==> src/rtl/fcpu_pkg.sv <==
// Shared widths for the fcpu core: reservation ID, datapath and register address.
package fcpu_pkg;
  localparam int RSV_ID_W   = 4;
  localparam int DATA_W     = 16;
  localparam int REG_ADDR_W = 4;
endpackage

==> src/rtl/dispatch_rename_ctrl.sv <==
// Dispatch/commit sequencer in front of the rename register file: ID allocation, ROB occupancy,
// fence serialisation and branch-miss flush. Optional DISPATCH_RENAME_CTRL_STALL_CNT_EN adds stall_cnt.
module dispatch_rename_ctrl
  import fcpu_pkg::*;
#(
  parameter int ROB_DEPTH = 15  // must not exceed 2**RSV_ID_W-1 so live IDs stay unique
) (
  input  logic                               clk,
  input  logic                               nrst,
  input  logic                               disp_valid,
  output logic                               disp_ready,
  input  logic                               disp_has_dst,
  input  logic [REG_ADDR_W-1:0]              disp_dst,
  input  logic                               disp_fence,
  output logic [RSV_ID_W-1:0]                disp_id,
  output logic                               rsv,
  output logic [RSV_ID_W-1:0]                rob_id,
  output logic [REG_ADDR_W-1:0]              rsv_addr,
  input  logic                               cmt_valid,
  input  logic                               cmt_dst_en,
  input  logic [REG_ADDR_W-1:0]              cmt_dst,
  input  logic [DATA_W-1:0]                  cmt_data,
  output logic                               we,
  output logic [DATA_W+RSV_ID_W-1:0]         wrData,
  input  logic                               branch_miss_in,
  output logic                               branch_miss,
  output logic [$clog2(ROB_DEPTH+1)-1:0]     inflight,
  output logic [1:0]                         state,
`ifdef DISPATCH_RENAME_CTRL_STALL_CNT_EN
  output logic [15:0]                        stall_cnt,
`endif
  output logic                               cmt_err
);

  localparam int CNT_W = $clog2(ROB_DEPTH+1);

  typedef enum logic [1:0] {
    RUN        = 2'd0,
    FENCE_WAIT = 2'd1,
    FLUSH      = 2'd2
  } state_e;

  state_e              state_q;
  logic [RSV_ID_W-1:0] next_id_q, next_id_d;
  logic [CNT_W-1:0]    inflight_q, inflight_d;
  logic                cmt_err_q;

  logic                fire;
  logic                cmt_acc;
  logic                not_empty;
  logic                room;
  logic [RSV_ID_W-1:0] cmt_dst_ext;

  // ID 0 means "no reservation" in the regfile, so the sequence wraps to 1.
  function automatic logic [RSV_ID_W-1:0] id_incr(input logic [RSV_ID_W-1:0] id);
    if (id == '1) return RSV_ID_W'(1);
    return id + RSV_ID_W'(1);
  endfunction

  assign not_empty = (inflight_q != '0);
  assign room      = (inflight_q < CNT_W'(ROB_DEPTH));

  // Ready looks only at registered occupancy; a same-cycle commit frees space next cycle.
  always_comb begin
    disp_ready = 1'b0;
    if (nrst && state_q == RUN)
      disp_ready = room & ~branch_miss_in & ~(disp_fence & not_empty);
  end

  assign fire    = disp_valid & disp_ready;
  assign cmt_acc = nrst & cmt_valid & not_empty;

  assign rsv         = fire & disp_has_dst;
  assign disp_id     = nrst ? next_id_q : '0;
  assign rob_id      = nrst ? next_id_q : '0;
  assign rsv_addr    = nrst ? disp_dst : '0;
  assign cmt_dst_ext = RSV_ID_W'(cmt_dst);
  assign we          = cmt_acc & cmt_dst_en;
  assign wrData      = nrst ? {cmt_dst_ext, cmt_data} : '0;
  assign branch_miss = nrst & branch_miss_in;

  assign inflight = inflight_q;
  assign state    = state_q;
  assign cmt_err  = cmt_err_q;

  // A flush discards every younger entry; the committing one is older and still retires.
  always_comb begin
    inflight_d = inflight_q + CNT_W'(fire) - CNT_W'(cmt_acc);
    if (branch_miss_in) inflight_d = '0;
    next_id_d = fire ? id_incr(next_id_q) : next_id_q;
  end

  always_ff @(posedge clk or negedge nrst) begin
    if (!nrst) begin
      state_q    <= RUN;
      inflight_q <= '0;
      next_id_q  <= RSV_ID_W'(1);
      cmt_err_q  <= 1'b0;
    end else begin
      inflight_q <= inflight_d;
      next_id_q  <= next_id_d;
      if (cmt_valid && !not_empty) cmt_err_q <= 1'b1;
      if (branch_miss_in) begin
        state_q <= FLUSH;
      end else begin
        case (state_q)
          RUN:        if (disp_valid && disp_fence && not_empty) state_q <= FENCE_WAIT;
          FENCE_WAIT: if (!not_empty) state_q <= RUN;
          FLUSH:      state_q <= RUN;
          default:    state_q <= RUN;
        endcase
      end
    end
  end

`ifdef DISPATCH_RENAME_CTRL_STALL_CNT_EN
  logic [15:0] stall_cnt_q;

  always_ff @(posedge clk or negedge nrst) begin
    if (!nrst) begin
      stall_cnt_q <= '0;
    end else if (disp_valid && !disp_ready && stall_cnt_q != 16'hFFFF) begin
      stall_cnt_q <= stall_cnt_q + 16'd1;
    end
  end

  assign stall_cnt = stall_cnt_q;
`endif

endmodule

==> config.mk <==
export PLATFORM = asap7
export DESIGN_NAME = dispatch_rename_ctrl
export DESIGN_NICKNAME = d
export VERILOG_FILES = /design/src/rtl/fcpu_pkg.sv /design/src/rtl/dispatch_rename_ctrl.sv
export SDC_FILE = /design/constraint.sdc
export NUM_CORES = 1
export LEC_CHECK = 0
export ABC_AREA = 1
export BUFFER_PORTS_ARGS = -buffer_cell BUFx2_ASAP7_75t_R
export CORE_ASPECT_RATIO = 0.7
export CORE_UTILIZATION = 40
export CORNER = TC
export DETAILED_ROUTE_END_ITERATION = 6
export GPL_ROUTABILITY_DRIVEN = 0
export HOLD_SLACK_MARGIN = 6.0
export PLACE_DENSITY = 0.77
export SYNTH_ARGS = -nofsm -noshare
export SYNTH_HDL_FRONTEND = slang
export SYNTH_SLANG_ARGS = --single-unit
==> constraint.sdc <==
# times in ps, capacitances in fF
create_clock -name clk -period 277 [get_ports clk]
set_input_delay 55.4 -clock clk [delete_from_list [all_inputs] [get_ports clk]]
set_output_delay 55.4 -clock clk [all_outputs]
set_load 5 [all_outputs]
==> results of run 1 <==
-- registers in the layout, summed over array words and instances, names as in the netlist --
| name | cells |
|---|---|
| next_id_q | 4 |
| inflight | 4 |
| state | 2 |
| cmt_err | 1 |
-- kinds of logic after synthesis --
group / after synthesis / share of synthesized area, %
flip-flops: 11 / 27.9
adder cells (fa/ha/maj): 1 / 1.37
AO/OA/AOI/OAI: 13 / 9.37
XOR/XNOR: 5 / 5.46
buffers and inverters: 27 / 11.1
other: 1 / 0.293
AND/OR/NAND/NOR: 66 / 44.5
-- routing by layer --
layer | up-vias | GRT usage, % | routed length (µm)
M4 | 50 | 3.27 | 34
M1 | 571 | - | -
M6 | 0 | 0 | 0
M2 | 691 | 13.6 | 126
M5 | 0 | 2.59 | 34
M7 | - | 0 | 0
M3 | 102 | 18.4 | 215
-- power by group through the flow --
stage                     Sequential [µW]  Combinational (µW)  Clock, µW
final                                86.7                 270       30.8
after global routing                 88.4                 281       32.8
after CTS                            86.8                 266       31.1
after detailed placement             88.8                 235          0
after global placement               87.9                 232          0
after floorplan                      81.6                 185          0
-- synth_stat cells, drive strengths merged, types with 3 or more instances --
master	n
AND2	33
AND3	3
AO21	4
BUF	10
DFFASRHQN	11
INV	17
NAND2	8
NOR2	17
OAI21	5
XNOR2	3
-- stage by stage --
| step | utilization (%) | total power (µW) | TNS [ps] | hold slack (ps) |
|---|---|---|---|---|
| floorplan | - | 266 | -69.5 | 28.7 |
| global placement | 65.3 | 320 | -49.7 | 68.6 |
| detailed placement | 65.3 | 324 | -68.5 | 68.3 |
| CTS | 70.0 | 384 | -179 | 26.4 |
| global route | 70.5 | 402 | -239 | 25.7 |
| finish | 70.5 | 387 | -178 | 26.7 |
-- area by class of cell --
type                            count  area [µm²]  area share [%]
Inverter                           17       0.860            3.47
Clock buffer                        4       0.292            1.18
Multi-Input combinational cell     85        9.36            37.8
Sequential cell                    11        4.17            16.8
Tap cell                           36        1.05            4.24
Tie cell                           11       0.481            1.94
Timing Repair Buffer              107        8.57            34.6
-- critical path, stage by stage, from the launching register on --
cell	delay (ps)
DFFASRHQNx1_ASAP7_75t_R	79
NOR2x2_ASAP7_75t_R	21
BUFx3_ASAP7_75t_R	22
AND2x4_ASAP7_75t_R	19
NOR2x2_ASAP7_75t_R	13
NAND3x2_ASAP7_75t_R	13
XNOR2x1_ASAP7_75t_R	26
AND2x4_ASAP7_75t_R	23
INVx3_ASAP7_75t_R	8
FAx1_ASAP7_75t_R	21
NAND2x1_ASAP7_75t_R	15
AND2x2_ASAP7_75t_R	21
OA21x2_ASAP7_75t_R	21
-- cell usage in the layout, fill, tap and decap left out, drive strengths merged --
master	instances
NOR2	17
AND3	3
OR3	2
OAI22	1
NOR3	1
FA	1
INV	17
XNOR2	3
XOR2	2
OA21	2
AND2	33
AO21	4
AOI21	1
NAND3	2
BUF	111
TIEHI	11
OAI21	5
NAND2	8
DFFASRHQN	11
-- path summary, 6_finish.rpt --
kind                             start      endpoint
max in group asynchronous         nrst  next_id_q[0]
min in group clk             cmt_valid       cmt_err
max reg2reg                inflight[3]   inflight[2]
min                               nrst      state[1]
min reg2reg                    cmt_err       cmt_err
max                        inflight[3]   inflight[2]
-- what timing repair did --
item	in CTS	in global routing
gates resized for setup	11	4
endpoints found under the setup margin	5	7
setup buffers	12	1
pin swaps	8	7
==> out/metrics.sh, run 1 <==
RUN_STATUS='complete, but fails checks'
VIOLATIONS='setup timing'
FINAL_SETUP_SKEW_PS=1.99
TIMING.FINAL.SETUP_VIOLATIONS=6
TRITONCTS='done'
PLACE.DETAILED.HPWL_UM=354
PWR-SHARE-SEQ_PCT=22.4
FINALCRITPERIODSHARE_PCT=115
AVERAGE_CELL_AREA_AFTER_SYNTHESIS_UM2=0.121
FLOORPLAN.INITIALDENSITY_PCT=42.5
TOP_LEVEL_PORTS=75
CORE_AR_UM2=35.2
SYNTH-MAIN-FF-CELL='DFFASRHQNx1_ASAP7_75t_R'
DRT_ITER0_DRC=12
GRT_FIRST_PASS_WIRELENGTH_UM=660
FP.DIEW_UM=9.31
CTS-BUFFERS-INSERTED=3
DIE_HEIGHT_UM=7.11
MAXCAPVIOLATIONS=0
DR_TOTAL_VIAS=1414
SYNTH.FF_LATCH_COUNT=11
R2R_CELLS=12
CELLINTERNALPOWER_uW=209
GRT_REMAINING_OVERFLOW=0
POSTPLACECELLAREA_UM2=22.9
SYNTH_LARGEST_TYPE_AREA_FRACTION_PCT=27.9
YS_SEQ_AREA_SHARE_PCT=27.9
AREA_LEADER_NETLIST='DFFASRHQNx1_ASAP7_75t_R'
SETUP_WS_PS=-42.0
YS_ASYNC_SR_FRACTION_PCT=100
TOTAL_LEAKAGE_POWER_uW=0.0233
WORSTSKEWPAIRLATENCY_PS=40
SUM_OF_ROUTED_WIRE_LENGTH_OVER_ALL_LAYERS_UM=411
FINISH.CELL_COUNT_WITHOUT_FILLERS=271
DESIGN.DIE.AREA_UM2=66.2
SWITCHING_SHARE_PCT=45.9
SLEW-LIMIT-HEADROOM_PCT=81.4
FINAL-MAX-SLEW-VIOLATION-COUNT=0
PERIOD_NEEDED_PS=319
ANTENNA_DIODES=0
CRITPATHCAPTURETYPE='flip-flop'
MIN-DELAY-PATH-CLASS='input pin to asynchronous set/reset pin'
CTS_BUFFER_DEPTH=2
FINALHOLDVIOLCOUNT=0
SYNTHTOPCELLSBYAREA='DFFASRHQNx1_ASAP7_75t_R 28%, AND2x2_ASAP7_75t_R 18%, NOR2x1_ASAP7_75t_R 7.6%'
NUMBER_OF_GLOBAL_ROUTE_VIAS_BEFORE_REPAIR=1538
CP_MAX_FO=3
YOSYSUNIQUECELLTYPES=27
R2R_SLACK_PS=-42
CTSHTREEMAXLEVEL=1
PLACED_CELLS=255
SYNTH-WARNING-COUNT=1
WORST-SLEW-PIN-TRANSITION_PS=59.5
GRT_START_MAX_NET_PINS=21
CTS_HOLD_REPAIR.BUFFERS=0
POSTSYNTHCELLCOUNT=124
CP_DATA_REQUIRED_TIME_PS=303
GR-USAGE-ALL-LAYERS_PCT=7.83
FMAXACHIEVABLE_MHz=3130
NUM-FILL-CELLS=193
SYN_TO_FINAL_GROWTH_PCT=65.9
FINAL_AREA_UM2=24.8
SWITCHINGPOWER_uW=178
CLKPWRFRAC_PCT=7.9
SYNTH.CELL_AREA_UM2=14.9
WORSTSETUPSTARTPOINTTYPE='flip-flop'
POST_DRT_VIA_CELL_RATIO=5.22
DRC_ERRORS=0
NUM_ROWS=18
RSZ0062_AT_GRT='true'
CP.ARRIVAL_PS=345
ROUTEDWLPERCELL_UM=1.52
LAYOUT-DRIVE-GT1-SHARE_PCT=70.6
PLACE.PORT_BUFFERS=74
P_PER_AREA_mW_PER_MM2=15600
CLKSLEWWORSTSETUPHOLDPATHS_PS=21
POSTROUTEANTENNANETS=0
DRT_FIRST_PASS_ITERS=2
IR_DROP_V=0.00359
CLOCK_SINKS=11
FINAL_NET_COUNT=269
CRITICAL_PATH_CLASS='flip-flop to flip-flop'
CTSROOTBUFFERMASTER='BUFx2_ASAP7_75t_R'
DP_WORST_SETUP_SLACK_PS=-30.3
POWER_FRAC_COMB_PCT=69.7
No activity file was read; power rests on OpenSTA's default activity.
==> run 2: changes to the inputs <==
--- a/config.mk
+++ b/config.mk
@@ -7,13 +7,14 @@
 export LEC_CHECK = 0
 export ABC_AREA = 1
 export BUFFER_PORTS_ARGS = -buffer_cell BUFx2_ASAP7_75t_R
+export CAP_MARGIN = 30
 export CORE_ASPECT_RATIO = 0.7
-export CORE_UTILIZATION = 40
+export CORE_UTILIZATION = 25
 export CORNER = TC
 export DETAILED_ROUTE_END_ITERATION = 6
 export GPL_ROUTABILITY_DRIVEN = 0
 export HOLD_SLACK_MARGIN = 6.0
-export PLACE_DENSITY = 0.77
+export PLACE_DENSITY_LB_ADDON = 0.3
 export SYNTH_ARGS = -nofsm -noshare
 export SYNTH_HDL_FRONTEND = slang
 export SYNTH_SLANG_ARGS = --single-unit
==> out/metrics.sh, run 2 (synthesis results as in run 1) <==
TIMING.FINAL.SETUP_VIOLATIONS=5  # was 6
POSTROUTEANTENNANETS=0  # unchanged
POSTPLACECELLAREA_UM2=23.2  # was 22.9 µm²
TOTAL_LEAKAGE_POWER_uW=0.0224  # was 0.0233 µW
ROUTEDWLPERCELL_UM=1.35  # was 1.52 µm
RUN_STATUS='complete, but fails checks'  # unchanged
CP_MAX_FO=3  # unchanged
R2R_SLACK_PS=-39  # was -42 ps
MOST_COMMON_CELL_AFTER_LAYOUT_FILL_AND_TAPS_ASIDE='BUFx2_ASAP7_75t_R'  # unchanged
WORSTSKEWPAIRLATENCY_PS=40  # about the same
FINAL_CORE_UTIL_PCT=42.8  # was 70.5%
FINAL-MAX-SLEW-VIOLATION-COUNT=0  # unchanged
IR_DROP_V=0.00487  # was 0.00359 V
FLOORPLAN.INITIALDENSITY_PCT=26.2  # was 42.5%
CP.ARRIVAL_PS=264  # was 345 ps
SWITCHINGPOWER_uW=172  # was 178 µW
POWER_uW=373  # was 387 µW
CRITICAL_PATH_CLASS='flip-flop to output pin'  # was flip-flop to flip-flop
CLOCK_SINKS=11  # unchanged
SYN_TO_FINAL_GROWTH_PCT=63.4  # was 65.9%
MAXCAPVIOLATIONS=0  # unchanged
CTS-BUFFERS-INSERTED=3  # unchanged
CTSROOTBUFFERMASTER='BUFx2_ASAP7_75t_R'  # unchanged
CTSHTREEMAXLEVEL=1  # unchanged
SUM_OF_ROUTED_WIRE_LENGTH_OVER_ALL_LAYERS_UM=371  # was 411 µm
DESIGN.DIE.AREA_UM2=95.2  # was 66.2 µm²
TOP_LEVEL_PORTS=75  # unchanged
WORSTSETUPSTARTPOINTTYPE='flip-flop'  # unchanged
FINAL_SETUP_SKEW_PS=2.81  # was 1.99 ps
MIN-DELAY-PATH-CLASS='input pin to flip-flop'  # was input pin to asynchronous set/reset pin
GRT_REMAINING_OVERFLOW=0  # unchanged
MIN_PATH_CELLS=1
CRIT_PATH_START='inflight[2]'  # was inflight[3]
GRT_START_MAX_NET_PINS=25  # was 21
SLEW-LIMIT-HEADROOM_PCT=81.6  # was 81.4%
DRC_ERRORS=0  # unchanged
FINAL_AREA_UM2=24.4  # was 24.8 µm²
DR_TOTAL_VIAS=1349  # was 1,414
REGTOREGSTARTPOINT='inflight[2]'  # was inflight[3]
RSZ0062_AT_GRT='true'  # unchanged
CLKSLEWWORSTSETUPHOLDPATHS_PS=21  # about the same
DP_WORST_SETUP_SLACK_PS=-26.3  # was -30.3 ps
PWR-SHARE-SEQ_PCT=23.3  # was 22.4%
FINALHOLDVIOLCOUNT=0  # unchanged
GRT_FIRST_PASS_WIRELENGTH_UM=602  # was 660 µm
POST_DRT_VIA_CELL_RATIO=4.91  # was 5.22
TRITONCTS='done'  # unchanged
WORST-SLEW-PIN-TRANSITION_PS=58.9  # was 59.5 ps
CP_DATA_REQUIRED_TIME_PS=222  # was 303 ps
POWER_FRAC_COMB_PCT=68.5  # was 69.7%
CRITPATHCAPTURETYPE='output pin'  # was flip-flop
DRT_FIRST_PASS_ITERS=2  # unchanged
ANTENNA_DIODES=0  # unchanged
CORE_AR_UM2=57.0  # was 35.2 µm²
PLACE.DETAILED.HPWL_UM=331  # was 354 µm
PLACE.PORT_BUFFERS=74  # unchanged
DIE_HEIGHT_UM=8.47  # was 7.11 µm
SETUP_TOTAL_NEGATIVE_SLACK_PS=-169  # was -178 ps
CTS_BUFFER_DEPTH=2  # unchanged
FP.DIEW_UM=11.2  # was 9.31 µm
SWITCHING_SHARE_PCT=46.0  # was 45.9%
NUM_ROWS=23  # was 18
PERIOD_NEEDED_PS=319  # about the same
COMMONEST_CELLS_AFTER_ROUTING_FILL_AND_TAPS_ASIDE='74 x BUFx2_ASAP7_75t_R, 30 x AND2x2_ASAP7_75t_R, 27 x BUFx3_ASAP7_75t_R'  # was 74 x BUFx2_ASAP7_75t_R, 33 x BUFx3_ASAP7_75t_R, 30 x AND2x2_ASAP7_75t_R
P_PER_AREA_mW_PER_MM2=15300  # was 15,600 mW/mm²
TIMING.HOLD.WORST.START='branch_miss_in'
FMAXACHIEVABLE_MHz=3140  # was 3130 MHz
VIOLATIONS='setup timing'  # unchanged
GR-USAGE-ALL-LAYERS_PCT=4.95  # was 7.83%
FINALCRITPERIODSHARE_PCT=115  # about the same
FINAL_NET_COUNT=263  # was 269
R2R_CELLS=12  # unchanged
NUMBER_OF_GLOBAL_ROUTE_VIAS_BEFORE_REPAIR=1337  # was 1,538
LAYOUT-DRIVE-GT1-SHARE_PCT=69.0  # was 70.6%
SETUP_WS_PS=-42.0  # about the same
CLKPWRFRAC_PCT=8.2  # was 7.9%
CELLINTERNALPOWER_uW=202  # was 209 µW
CTS_HOLD_REPAIR.BUFFERS=0  # unchanged
DRT_ITER0_DRC=13  # was 12
-- run 2: cell count changes in the layout (fill, tap and decap cells not counted) --
cell and delta:
AND3x4_ASAP7_75t_R -1, INVx2_ASAP7_75t_R -2, INVx1_ASAP7_75t_R +2, AND3x2_ASAP7_75t_R +1
BUFx3_ASAP7_75t_R -6
-- run 2: per-stage QoR --
step           hold WS (ps)  std cells
5_1_grt                17.2        275
6_report               20.3        275
2_1_floorplan          28.7        134
4_1_cts                18.8        274
3_3_place_gp           67.1        264
3_5_place_dp           66.9        264
-- run 2: layer usage --
layer / up-vias / wire length (µm) / track usage [%]
M1: 560 / - / -
M4: 50 / 47 / 3.10
M6: 0 / 0 / 0
M2: 633 / 136 / 10.4
M5: 0 / 46 / 1.99
M3: 106 / 141 / 8.93
M7: - / 0 / 0
-- run 2: area by class of cell --
cell class | instances | area (µm²)
Fill cell | 299 | 32.6
Multi-Input combinational cell | 85 | 9.26
Timing Repair Buffer | 101 | 8.05
Sequential cell | 11 | 4.17
Tap cell | 46 | 1.34
Inverter | 17 | 0.831
Tie cell | 11 | 0.481
Clock buffer | 4 | 0.292
-- run 2: power by group through the flow --
stage	Combinational (µW)	Clock (µW)	Sequential, µW
after floorplan	185	0	81.6
after global routing	267	33.6	88.6
final	256	30.7	86.9
after CTS	256	32.2	87.0
after global placement	239	0	87.8
after detailed placement	240	0	88.4
-- run 2: what timing repair did --
action	4_1_cts	5_1_grt
setup buffers	6	1
setup endpoints to repair	5	7
gates resized for setup	9	3
endpoints found under the hold margin	0	0
pin swaps	7	3
-- run 2: final timing paths --
check | endpoint
worst min register to register | cmt_err
min in group asynchronous | state[0]
worst min-delay path | state[1]
worst max-delay path | rsv
worst max register to register | inflight[2]
max in group asynchronous | next_id_q[0]
-- run 2: critical path, cell delays in order, from the launching register on --
cell	delay, ps
DFFASRHQNx1_ASAP7_75t_R	79
NOR2x2_ASAP7_75t_R	20
BUFx3_ASAP7_75t_R	23
NAND2x2_ASAP7_75t_R	12
NAND3x1_ASAP7_75t_R	13
BUFx3_ASAP7_75t_R	22
INVx3_ASAP7_75t_R	7
AND3x2_ASAP7_75t_R	27
BUFx6f_ASAP7_75t_R	19
